<file path="src/rtl/vip_sample_assembler.sv">
// -----------------------------------------------------------------------------
// vip_sample_assembler
//
// Builds complete parallel pixel samples from incoming colour-plane symbols.
// This is the receive-side partner of the clocked-video-output sample counter.
//
//   SD mode (hd_sdn = 0): one plane symbol arrives per beat in
//                         in_data[BPS-1:0]. The symbols are packed into one
//                         sample, with plane 0 in the LSBs.
//   HD mode (hd_sdn = 1): all planes arrive together in one beat and pass
//                         straight through to the output.
//
// Ports
//   clk             rising-edge clock for all logic
//   rst             synchronous, active-high reset
//   sclr            synchronous realign; throws away any partial sample
//   hd_sdn          1 = planes in parallel, 0 = planes sequential
//   in_valid/ready  input beat handshake
//   in_data         input symbol (SD) or full sample (HD)
//   out_valid/ready one-entry output stage handshake
//   out_data        assembled sample, plane 0 in LSBs
//   start_of_sample the next accepted beat begins a new sample
//   sample_ticks    plane index that the next SD beat will fill
// -----------------------------------------------------------------------------
module vip_sample_assembler #(
    parameter int BPS                          = 8,
    parameter int NUMBER_OF_COLOUR_PLANES      = 3,
    parameter int LOG2_NUMBER_OF_COLOUR_PLANES = 2
) (
    input  logic                                    clk,
    input  logic                                    rst,
    input  logic                                    sclr,
    input  logic                                    hd_sdn,
    input  logic                                    in_valid,
    output logic                                    in_ready,
    input  logic [BPS*NUMBER_OF_COLOUR_PLANES-1:0]  in_data,
    output logic                                    out_valid,
    input  logic                                    out_ready,
    output logic [BPS*NUMBER_OF_COLOUR_PLANES-1:0]  out_data,
    output logic                                    start_of_sample,
    output logic [LOG2_NUMBER_OF_COLOUR_PLANES-1:0] sample_ticks
);

    localparam int N     = NUMBER_OF_COLOUR_PLANES;
    localparam int L     = LOG2_NUMBER_OF_COLOUR_PLANES;
    localparam int W     = BPS * N;
    // The accumulator holds planes 0..N-2. It is kept at least one symbol wide
    // so that N = 1 still elaborates.
    localparam int ACC_W = (N > 1) ? BPS * (N - 1) : BPS;
    localparam logic [L-1:0] LAST_PLANE = L'(N - 1);

    logic [L-1:0]     cnt;
    logic [L-1:0]     eff_cnt;
    logic [ACC_W-1:0] accum;
    logic [W-1:0]     sd_sample;
    logic             completing;
    logic             accept;

    // sclr realigns in the same cycle, so the beat that arrives with it is
    // treated as plane 0.
    assign eff_cnt    = sclr ? '0 : cnt;
    assign completing = hd_sdn || (N == 1) || (eff_cnt == LAST_PLANE);

    // Only a completing beat needs room in the output stage. Partial beats are
    // always taken, so accumulation never stalls.
    assign in_ready   = completing ? (!out_valid || out_ready) : 1'b1;
    assign accept     = in_valid && in_ready;

    generate
        if (N > 1) begin : g_multi_plane
            assign sd_sample = {in_data[BPS-1:0], accum[BPS*(N-1)-1:0]};
        end else begin : g_single_plane
            assign sd_sample = in_data;
        end
    endgenerate

    always_ff @(posedge clk) begin
        if (rst) begin
            out_valid <= 1'b0;
            out_data  <= '0;
        end else begin
            // A completing beat that lands on the same edge as a consume
            // reloads the stage, so out_valid stays high with no bubble.
            if (out_valid && out_ready) begin
                out_valid <= 1'b0;
            end
            if (accept && completing) begin
                out_valid <= 1'b1;
                out_data  <= hd_sdn ? in_data : sd_sample;
            end
        end
    end

    // In HD mode the counter is pinned to 0. This drops any SD partial that
    // was in progress when the mode switched.
    always_ff @(posedge clk) begin
        if (rst) begin
            cnt <= '0;
        end else if (hd_sdn || (accept && completing)) begin
            cnt <= '0;
        end else if (accept) begin
            cnt <= eff_cnt + 1'b1;
        end else if (sclr) begin
            cnt <= '0;
        end
    end

    always_ff @(posedge clk) begin
        if (rst) begin
            accum <= '0;
        end else begin
            for (int k = 0; k < N - 1; k++) begin
                if (accept && !completing && (eff_cnt == L'(k))) begin
                    accum[k*BPS +: BPS] <= in_data[BPS-1:0];
                end else if (sclr || hd_sdn) begin
                    accum[k*BPS +: BPS] <= '0;
                end
            end
        end
    end

    assign start_of_sample = hd_sdn || (cnt == '0);
    assign sample_ticks    = cnt;

endmodule

</file>
<file path="config.mk">
export PLATFORM = asap7
export DESIGN_NAME = vip_sample_assembler
export DESIGN_NICKNAME = d
export VERILOG_FILES = /design/src/rtl/vip_sample_assembler.sv
export SDC_FILE = /design/constraint.sdc
export NUM_CORES = 1
export LEC_CHECK = 0
export ABC_AREA = 1
export ABC_CLOCK_PERIOD_IN_PS = 275
export BUFFER_PORTS_ARGS = -buffer_cell BUFx2_ASAP7_75t_R
export CAP_MARGIN = 20
export CELL_PAD_IN_SITES_DETAIL_PLACEMENT = 1
export CELL_PAD_IN_SITES_GLOBAL_PLACEMENT = 2
export CORE_ASPECT_RATIO = 1.75
export CORE_MARGIN = 2.5
export CORE_UTILIZATION = 36
export CORNER = BC
export DETAILED_ROUTE_END_ITERATION = 10
export PLACE_DENSITY_LB_ADDON = 0.1
export RECOVER_POWER = 50
export SLEW_MARGIN = 10
export SYNTH_ARGS = -nofsm -noshare
export SYNTH_HDL_FRONTEND = slang
export SYNTH_SLANG_ARGS = --single-unit
</file>
<file path="constraint.sdc">
# times in ps, capacitances in fF
create_clock -name clk -period 275 [get_ports clk]
set_input_delay 82.5 -clock clk [delete_from_list [all_inputs] [get_ports clk]]
set_output_delay 82.5 -clock clk [all_outputs]
set_load 5 [all_outputs]
</file>
## After elaboration in Yosys (flattened, before gate mapping)

Cells that the tools add are included.
Widths: inputs -> output; s select.

- Flip-flop bits (word level): 43
- Input bits: 30
- Output and inout port bits: 29
- Word-level logic and storage cells: 36

- $add $sub $neg: 1
- Equal/unequal tests: 2
- Multiplexer cells: 9
- Reduce and logical (&&, ||, !) cells: 19

Operator list:

| operator | number |
|---|---|
| $mux 24 | 1 |
| $mux 8 | 3 |
| $logic_and 1x1->1 | 6 |
| $reduce_bool 2->1 | 3 |
| $logic_or 1x1->1 | 5 |
| $logic_not 2->1 | 2 |
| $mux 2 | 2 |
| $mux 1 | 3 |
| $add 2x1->2 const B | 1 |
| $eq 2x1->1 const B | 1 |
| $eq 2x2->1 const B | 1 |
| $logic_not 1->1 | 2 |
| $reduce_or 2->1 | 1 |

## Logic depth before layout (Yosys ltp)

Gate-level depths: netlist of run 1.

- Word-level depth: 8
- Depth in mapped cells: 8
- Gate-level depth less buffers: 5

## Worst setup path before layout of run 1

No wires, ideal clock.

- Kind: in2out
- From: in hd_sdn
- To: out start_of_sample
- Arrival time: 173.6 ps
- Data required time: 192.5 ps
- Setup slack: 18.9 ps
- Cell stages on the path: 4
- Buffers on the path: 1
- Cell sequence: BUFx2 -> INVx1 -> OA21x2 -> INVx1

- Word-level cells in the longest chain between the ends: 1

Ends and longest elaborated chain:

| item | RTL line | RTL |
|---|---|---|
| start, declared | 33 | `input logic hd_sdn,` |
| $logic_or 1x1->1 | 122 | `assign start_of_sample = hd_sdn \|\| (cnt == '0);` |
| end, declared | 40 | `output logic start_of_sample,` |

No other way between the ends.

## Worst setup path after layout of run 1

- From: in sclr
- To: out in_ready

- Word-level cells in the longest chain between the ends: 4

Ends and longest elaborated chain:

| item | RTL line | RTL |
|---|---|---|
| start, declared | 32 | `input logic sclr,` |
| $mux 2 | - |  |
| $eq 2x2->1 | 62 | `assign completing = hd_sdn \|\| (N == 1) \|\| (eff_cnt == LAST_PLANE);` |
| $logic_or 1x1->1 | 62 |  |
| $mux 1 | 66 | `assign in_ready = completing ? (!out_valid \|\| out_ready) : 1'b1;` |
| end, declared | 35 | `output logic in_ready,` |

No other way between the ends.

==> results of run 1 <==
tightest hold or removal path, delay by kind of cell, from the launching register on:
kind / cells / cell delay, ps
buffers and inverters: 1 / 8
AO/OA/AOI/OAI: 2 / 15
flip-flops: 1 / 36
layout make-up:
class | instances | area (um^2) | area share
repair buffers | 71 | 5.32 | 0.121
flip-flops and latches | 43 | 12.5 | 0.286
clock buffers | 7 | 0.860 | 0.0196
inverters | 50 | 2.22 | 0.0505
multi-input cells | 167 | 20.1 | 0.459
well taps | 96 | 2.80 | 0.0638
cell families (layout without fill, tap and decap cells):
group,after synthesis,after routing,synth area share
compound gates,96,96,0.298
simple gates,70,70,0.243
buf+inv,70,128,0.114
flops,43,43,0.341
xor+xnor,1,1,0.00436
sequential cells by signal, indices dropped and copies added, names as in the netlist:
name / cells
accum: 16
out_data: 24
sample_ticks: 2
out_valid: 1
per-layer routing:
layer	share of wire	global-route usage
M7	0	0
M4	0.10	0.0275
M6	0	0
M3	0.50	0.0900
M5	0.058	0.0196
M2	0.35	0.0788
worst max path at each step:
| stage | startpoint | to | slack [ps] | cells after the start |
|---|---|---|---|---|
| 2_1_floorplan | hd_sdn | start_of_sample | 19 | 4 |
| 3_3_place_gp | sclr | in_ready | 24 | 5 |
| 3_5_place_dp | sclr | in_ready | 24 | 5 |
| 4_1_cts | sclr | in_ready | 24 | 5 |
| 5_1_grt | sclr | in_ready | 16 | 5 |
| 6_report | sclr | in_ready | 20 | 5 |
layout by cell type, fill, tap and decap left out:
cell and count:
BUFx2_ASAP7_75t_R 61, INVx2_ASAP7_75t_R 2, NAND2x1_ASAP7_75t_R 17, BUFx4f_ASAP7_75t_R 1
NAND3x1_ASAP7_75t_R 34, OR2x2_ASAP7_75t_R 2, AOI21x1_ASAP7_75t_R 52, XOR2x2_ASAP7_75t_R 1
INVx1_ASAP7_75t_R 48, AND2x2_ASAP7_75t_R 9, NOR2x1_ASAP7_75t_R 6, BUFx3_ASAP7_75t_R 10
NOR3x2_ASAP7_75t_R 2, OAI21x1_ASAP7_75t_R 27, OA21x2_ASAP7_75t_R 17, DFFHQNx1_ASAP7_75t_R 43
BUFx4_ASAP7_75t_R 5, BUFx12_ASAP7_75t_R 1
power by group through the flow:
stage	registers [mW]	logic [mW]	clock network, mW
floorplan	0.261	0.101	0
global placement	0.262	0.131	0
detailed placement	0.262	0.132	0
CTS	0.253	0.132	0.158
global route	0.254	0.136	0.163
finish	0.253	0.129	0.154
stage by stage:
step / hold WS (ps) / util
3_5_place_dp: 46.8 / 0.440
2_1_floorplan: 48.3 / -
3_3_place_gp: 46.3 / 0.440
4_1_cts: 47.2 / 0.449
5_1_grt: 48.5 / 0.448
6_report: 46.5 / 0.448
==> metrics.log, run 1 <==
INFO  metric synth_area_per_cell = 0.131 um^2
INFO  metric setup_tns = 0 ps
INFO  metric synth_largest_area_cell = DFFHQNx1_ASAP7_75t_R
INFO  metric post_cts_resized = 0
INFO  metric drt_first_pass_iters = 4
INFO  metric internal_power = 0.371 mW
INFO  metric power_frac_comb = 0.240
INFO  metric layout.cells.non_filler = 434
INFO  metric totalWireLength = 799 um
INFO  metric critical-path-slowest-cell = BUFx2_ASAP7_75t_R
INFO  metric arrival = between 150 and 200 ps
INFO  metric grt_start_max_net_pins = 31
INFO  metric core_region_area = 98.0 um^2
INFO  metric cts_post_setup_buffers_inserted = 0
INFO  metric area_growth = 19.3%
INFO  metric min-delay-start = out_data[11]$_SDFFE_PP0P_
INFO  metric fp.dieW = between 10 and 15 um
INFO  metric setup.worst_path.start_class = primary input
INFO  metric final_critical_path_share_of_the_clock_period = 0.927
INFO  metric cts-hold-fix-buffers = 0
INFO  metric cp.required = 193 ps
INFO  metric floorplan.die_area = 232 um^2
INFO  metric seq_power_share = 0.473
INFO  metric m3_length = about 400 um
INFO  metric clock_tree_from_tritoncts = built
INFO  metric cts_buffers = 5
INFO  metric slew_violations = 0
INFO  metric critical-path-top-cell-by-count = BUFx2_ASAP7_75t_R
INFO  metric root_buffer = BUFx4_ASAP7_75t_R
INFO  metric synthFlopType = DFFHQNx1_ASAP7_75t_R
INFO  metric synthesis.instances = 280
INFO  metric synth.distinct_cells = 19
INFO  metric dr_wl_m4 = 80 um
INFO  metric number_of_diodes_added_for_antenna_fixing = 0
INFO  metric top_count_cell_post_synth = AOI21x1_ASAP7_75t_R
INFO  metric ir_drop = 3.15 mV
INFO  metric reg2reg_depth = 6
INFO  metric setup.worst_path.class = primary input to output port
INFO  metric route.detailed.wl_per_inst = ~1.8 um
INFO  metric post-route-worst-setup-slack = 20.2 ps
INFO  metric headroom_to_the_max_slew_limit = 0.575
INFO  metric power.share.switching = 0.308
INFO  metric hpwl = 650 um
INFO  metric route.detailed.drc = 0
INFO  metric gr-usage-all-layers = 0.0442
INFO  metric hold_path.class = register to register
INFO  metric netlist_top_cells_area = DFFHQNx1_ASAP7_75t_R 34%, AOI21x1_ASAP7_75t_R 16%, NAND3x1_ASAP7_75t_R 15%, OAI21x1_ASAP7_75t_R 8.6%, INVx1_ASAP7_75t_R 5.7%
INFO  metric vias = 2378
INFO  metric placement.io_buffers = 58
INFO  metric max_freq = 3.92 GHz
INFO  metric post_synth_most_frequent_cells = 52 x AOI21x1_ASAP7_75t_R, 48 x INVx1_ASAP7_75t_R, 43 x DFFHQNx1_ASAP7_75t_R
INFO  metric insertion_delay = 42 ps
INFO  metric die_height = 18.4 um
INFO  metric cts-root-to-sink-buffers = 2
INFO  metric switching_power = approximately 0.17 mW
INFO  metric boundaryPins = between 50 and 60
INFO  metric grt_pass1_vias = 2478
INFO  metric ys_seq_area_frac = 0.341
INFO  metric p_leak = 24.7 nW
INFO  metric final-setup-viol-count = 0
INFO  metric design_power_total = 0.536 mW
INFO  metric nets = 368
INFO  metric unrepaired_setup_endpoints_after_global_routing = false
INFO  metric drt_iter0_markers = 36
INFO  metric vias_per_cell = 5.48
INFO  metric skew = ~2.5 ps
INFO  metric starting_density_of_the_core = 0.375
INFO  metric synthesis.yosys.warnings = 1
INFO  metric dpl_worst_slack = roughly 24 ps
INFO  metric worst_pin_slew = 136 ps
INFO  metric clkSlewWorstSetupHoldPaths = 17 ps
INFO  metric worst_r2r_endpoint = out_data[7]$_SDFFE_PP0P_
INFO  metric whs_endpoint = out_data[11]$_SDFFE_PP0P_
INFO  metric final-hold-violation-count = 0
INFO  metric share_clk_of_total_power = 0.287
INFO  metric grt_pass1_wl = 1.30 mm
INFO  metric reg2reg_setup_slack = 41 ps
INFO  metric global_placer_s_final_weighted_congestion = 0.503
INFO  metric power_density = 12200 nW/um^2
INFO  metric netlist.area_leader.share = 0.341
INFO  metric clock_tree.htree_level_count = 2
INFO  metric status = completed
INFO  metric mappedNetlistArea = 36.8 um^2
INFO  metric fill_cells = 688
INFO  metric antenna_violating_nets_post_route = 0
INFO  metric timing.final.crit_period = 255 ps
INFO  metric worst_path_largest_cell_delay = 20 ps
INFO  metric floorplan.rows = 48
INFO  metric hold_path_depth = 3
INFO  metric postSynthNetCount = 310
INFO  metric r2r_start = sample_ticks[0]$_SDFF_PP0_
INFO  metric cap_violations = 0
INFO  metric design_area = 43.9 um^2
INFO  metric layout-drive-gt1-share = 0.328
INFO  metric dpl_cell_area = 43.2 um^2
INFO  metric clock-sinks = between 40 and 50
INFO  metric path_max_fanout = 5
INFO  metric dp_cells = 427
INFO  metric endpoint_kind = output port
INFO  metric postSynthRegisterBits = 43
INFO  metric cp_top_family = simple AND/OR/NAND/NOR gates
INFO  metric m2_length = 276 um
INFO  metric async_reset_ff_frac = 0
INFO  metric cp.buffers_inverters = 2
INFO  metric grt_remaining_overflow = 0
INFO  metric worstPathCellList = BUFx2, NOR2x1, AOI21x1, OR2x2, BUFx2
Note: power is estimated with default switching activity, not from simulation.
==> inputs of run 2 (changes only) <==
--- a/config.mk
+++ b/config.mk
@@ -5,7 +5,6 @@
 export SDC_FILE = /design/constraint.sdc
 export NUM_CORES = 1
 export LEC_CHECK = 0
-export ABC_AREA = 1
 export ABC_CLOCK_PERIOD_IN_PS = 275
 export BUFFER_PORTS_ARGS = -buffer_cell BUFx2_ASAP7_75t_R
 export CAP_MARGIN = 20
@@ -13,7 +12,7 @@
 export CELL_PAD_IN_SITES_GLOBAL_PLACEMENT = 2
 export CORE_ASPECT_RATIO = 1.75
 export CORE_MARGIN = 2.5
-export CORE_UTILIZATION = 36
+export CORE_UTILIZATION = 34
 export CORNER = BC
 export DETAILED_ROUTE_END_ITERATION = 10
 export PLACE_DENSITY_LB_ADDON = 0.1
==> metrics.log, run 2 <==
INFO  metric cts_buffers = 5 (unchanged)
INFO  metric starting_density_of_the_core = 0.351 (was 0.375)
INFO  metric clock_tree.htree_level_count = 2 (unchanged)
INFO  metric fill_cells = 594 (was 688)
INFO  metric synth.distinct_cells = 24 (was 19)
INFO  metric grt_pass1_wl = 1.20 mm (was 1.30 mm)
INFO  metric hpwl = 592 um (was 650 um)
INFO  metric ir_drop = 3.04 mV (was 3.15 mV)
INFO  metric headroom_to_the_max_slew_limit = 0.536 (was 0.575)
INFO  metric layout_common_cells = 60 x BUFx2_ASAP7_75t_R, 43 x DFFHQNx1_ASAP7_75t_R, 39 x INVx1_ASAP7_75t_R (was 61 x BUFx2_ASAP7_75t_R, 52 x AOI21x1_ASAP7_75t_R, 48 x INVx1_ASAP7_75t_R)
INFO  metric netlist.area_leader.share = 0.401 (was 0.341)
INFO  metric arrival = 175 ps (was 172 ps)
INFO  metric clock-sinks = 43 (unchanged)
INFO  metric nets = 320 (was 368)
INFO  metric vias_per_cell = 5.77 (was 5.48)
INFO  metric synthesis.instances = 235 (was 280)
INFO  metric core_region_area = 89.2 um^2 (was 98.0 um^2)
INFO  metric route.detailed.drc = 0 (unchanged)
INFO  metric mostFrequentLayoutCell = BUFx2_ASAP7_75t_R (unchanged)
INFO  metric final_critical_path_share_of_the_clock_period = 0.937 (was 0.927)
INFO  metric die_height = 17.7 um (was 18.4 um)
INFO  metric final-setup-viol-count = 0 (unchanged)
INFO  metric post_cts_resized = 0 (unchanged)
INFO  metric cap_violations = 0 (unchanged)
INFO  metric area_growth = 21.2% (was 19.3%)
INFO  metric mappedNetlistArea = 31.3 um^2 (was 36.8 um^2)
INFO  metric netlist_top_cells_area = DFFHQNx1_ASAP7_75t_R 40%, AOI221x1_ASAP7_75t_R 10%, OA211x2_ASAP7_75t_R 9.7%, INVx1_ASAP7_75t_R 5.5%, AO21x1_ASAP7_75t_R 5.3% (was DFFHQNx1_ASAP7_75t_R 34%, AOI21x1_ASAP7_75t_R 16%, NAND3x1_ASAP7_75t_R 15%, OAI21x1_ASAP7_75t_R 8.6%, INVx1_ASAP7_75t_R 5.7%)
INFO  metric largest-register = out_data (unchanged)
INFO  metric cp.buffers_inverters = 2 (unchanged)
INFO  metric worst_path_largest_cell_delay = 61 ps (was 20 ps)
INFO  metric synth_largest_area_cell = DFFHQNx1_ASAP7_75t_R (unchanged)
INFO  metric route.detailed.wl_per_inst = 2.04 um (was 1.84 um)
INFO  metric placement.io_buffers = 58 (unchanged)
INFO  metric setup.worst_path.class = register to output port (was primary input to output port)
INFO  metric post-route-worst-setup-slack = 17.4 ps (was 20.2 ps)
INFO  metric number_of_diodes_added_for_antenna_fixing = 0 (unchanged)
INFO  metric unrepaired_setup_endpoints_after_global_routing = false (unchanged)
INFO  metric cp.required = 193 ps (about the same)
INFO  metric cts-hold-fix-buffers = 0 (unchanged)
INFO  metric fp.dieW = 12.2 um (was 12.6 um)
INFO  metric grt_start_max_net_pins = 43 (was 31)
INFO  metric endpoint_kind = output port (unchanged)
INFO  metric slew_violations = 0 (unchanged)
INFO  metric vias = 2205 (was 2378)
INFO  metric cp_top_family = flip-flops (was simple AND/OR/NAND/NOR gates)
INFO  metric p_leak = 20.8 nW (was 24.7 nW)
INFO  metric totalWireLength = 780 um (was 799 um)
INFO  metric dpl_cell_area = 37.1 um^2 (was 43.2 um^2)
INFO  metric drt_first_pass_iters = 4 (unchanged)
INFO  metric floorplan.die_area = 217 um^2 (was 232 um^2)
INFO  metric postSynthRegisterBits = 43 (unchanged)
INFO  metric status = completed (unchanged)
INFO  metric post_synth_most_frequent_cells = 43 x DFFHQNx1_ASAP7_75t_R, 39 x INVx1_ASAP7_75t_R, 26 x OA211x2_ASAP7_75t_R (was 52 x AOI21x1_ASAP7_75t_R, 48 x INVx1_ASAP7_75t_R, 43 x DFFHQNx1_ASAP7_75t_R)
INFO  metric ys_seq_area_frac = 0.401 (was 0.341)
INFO  metric clkSlewWorstSetupHoldPaths = 18 ps (was 17 ps)
INFO  metric area_occupied_by_multi_input_gates = 15.3 um^2 (was 20.1 um^2)
INFO  metric top_count_cell_post_synth = DFFHQNx1_ASAP7_75t_R (was AOI21x1_ASAP7_75t_R)
INFO  metric max_freq = 3.88 GHz (was 3.92 GHz)
INFO  metric antenna_violating_nets_post_route = 0 (unchanged)
INFO  metric skew = 2.33 ps (was 2.49 ps)
INFO  metric boundaryPins = 59 (unchanged)
INFO  metric setup.worst_path.start_class = register (was primary input)
INFO  metric hold_path.class = register to register (unchanged)
INFO  metric global_placer_s_final_weighted_congestion = 0.506 (was 0.503)
INFO  metric floorplan.rows = 46 (was 48)
INFO  metric cts-root-to-sink-buffers = 2 (unchanged)
INFO  metric setup_tns = 0 ps (unchanged)
INFO  metric cts_post_setup_buffers_inserted = 0 (unchanged)
INFO  metric timing.final.crit_period = 258 ps (was 255 ps)
INFO  metric design_area = 37.9 um^2 (was 43.9 um^2)
INFO  metric insertion_delay = 43 ps (was 42 ps)
INFO  metric largest_register_ff_count = 24 (unchanged)
INFO  metric path_max_fanout = 8 (was 5)
INFO  metric critical-path-slowest-cell = DFFHQNx1_ASAP7_75t_R (was BUFx2_ASAP7_75t_R)
INFO  metric grt_remaining_overflow = 0 (unchanged)
INFO  metric postSynthNetCount = 265 (was 310)
INFO  metric final-hold-violation-count = 0 (unchanged)
INFO  metric gr-usage-all-layers = 0.0443 (was 0.0442)
INFO  metric seq_area = 12.5 um^2 (unchanged)
INFO  metric power_density = 13600 nW/um^2 (was 12200 nW/um^2)
INFO  metric async_reset_ff_frac = 0 (unchanged)
INFO  metric synthFlopType = DFFHQNx1_ASAP7_75t_R (unchanged)
INFO  metric clock_tree_from_tritoncts = built (unchanged)
INFO  metric drt_iter0_markers = 48 (was 36)
INFO  metric dpl_worst_slack = 3.14 ps (was 24.3 ps)
INFO  metric root_buffer = BUFx4_ASAP7_75t_R (unchanged)
INFO  metric synth_area_per_cell = 0.133 um^2 (was 0.131 um^2)
INFO  metric synthesis.yosys.warnings = 1 (unchanged)
INFO  metric worst_pin_slew = 148 ps (was 136 ps)
INFO  metric grt_pass1_vias = 2284 (was 2478)
INFO  metric layout-drive-gt1-share = 0.459 (was 0.328)
INFO  metric worstPathCellList = NOR2x2, AO21x1, INVx1, OR2x2, BUFx2 (was BUFx2, NOR2x1, AOI21x1, OR2x2, BUFx2)
run 2: final cells by class:
cell class                 count  area share
inverter                      40      0.0466
sequential                    43       0.331
tap                           92      0.0708
multi-input combinational    136       0.404
clock buffer                   7      0.0227
timing repair buffer          64       0.125
run 2: final timing paths:
path              depth (start not counted)                         to                       start  slack [ps]
setup / recovery                          5                   in_ready  sample_ticks[1]$_SDFF_PP0_          17
hold reg to reg                           1   out_data[2]$_SDFFE_PP0P_    out_data[2]$_SDFFE_PP0P_          43
hold / removal                            1   out_data[2]$_SDFFE_PP0P_    out_data[2]$_SDFFE_PP0P_          43
setup reg to reg                          5  out_data[22]$_SDFFE_PP0P_  sample_ticks[1]$_SDFF_PP0_          45
run 2: where the power goes:
| part | internal (mW) | switching, mW |
|---|---|---|
| Combinational | 0.0461 | 0.0602 |
| Sequential | 0.249 | 0.00669 |
| Clock | 0.0769 | 0.0754 |
| Total | 0.372 | 0.142 |
run 2: layer usage:
layer / vias to the layer above / wire [um] / global-route usage / share of wire
M7: - / 0 / 0 / 0
M6: 0 / 0 / 0 / 0
M5: 0 / 36 / 0.0169 / 0.046
M4: 33 / 84 / 0.0306 / 0.11
M3: 93 / 385 / 0.0920 / 0.49
M2: 1170 / 274 / 0.0760 / 0.35
M1: 909 / - / - / -
run 2: stage by stage:
step                      utilization  hold WS [ps]  power (mW)  std cells
after CTS                       0.425          42.9       0.519        382
after global placement          0.415          42.2       0.372        375
after floorplan                     -          40.5       0.343        235
after global routing            0.425          43.3       0.531        382
after detailed placement        0.415          42.4       0.372        375
final                           0.425          42.6       0.514        382
run 2: kinds of logic after synthesis:
group / Yosys count / synth area share
xor+xnor: 1 / 0.00513
buf+inv: 56 / 0.109
compound gates: 79 / 0.322
flops: 43 / 0.401
simple gates: 56 / 0.163
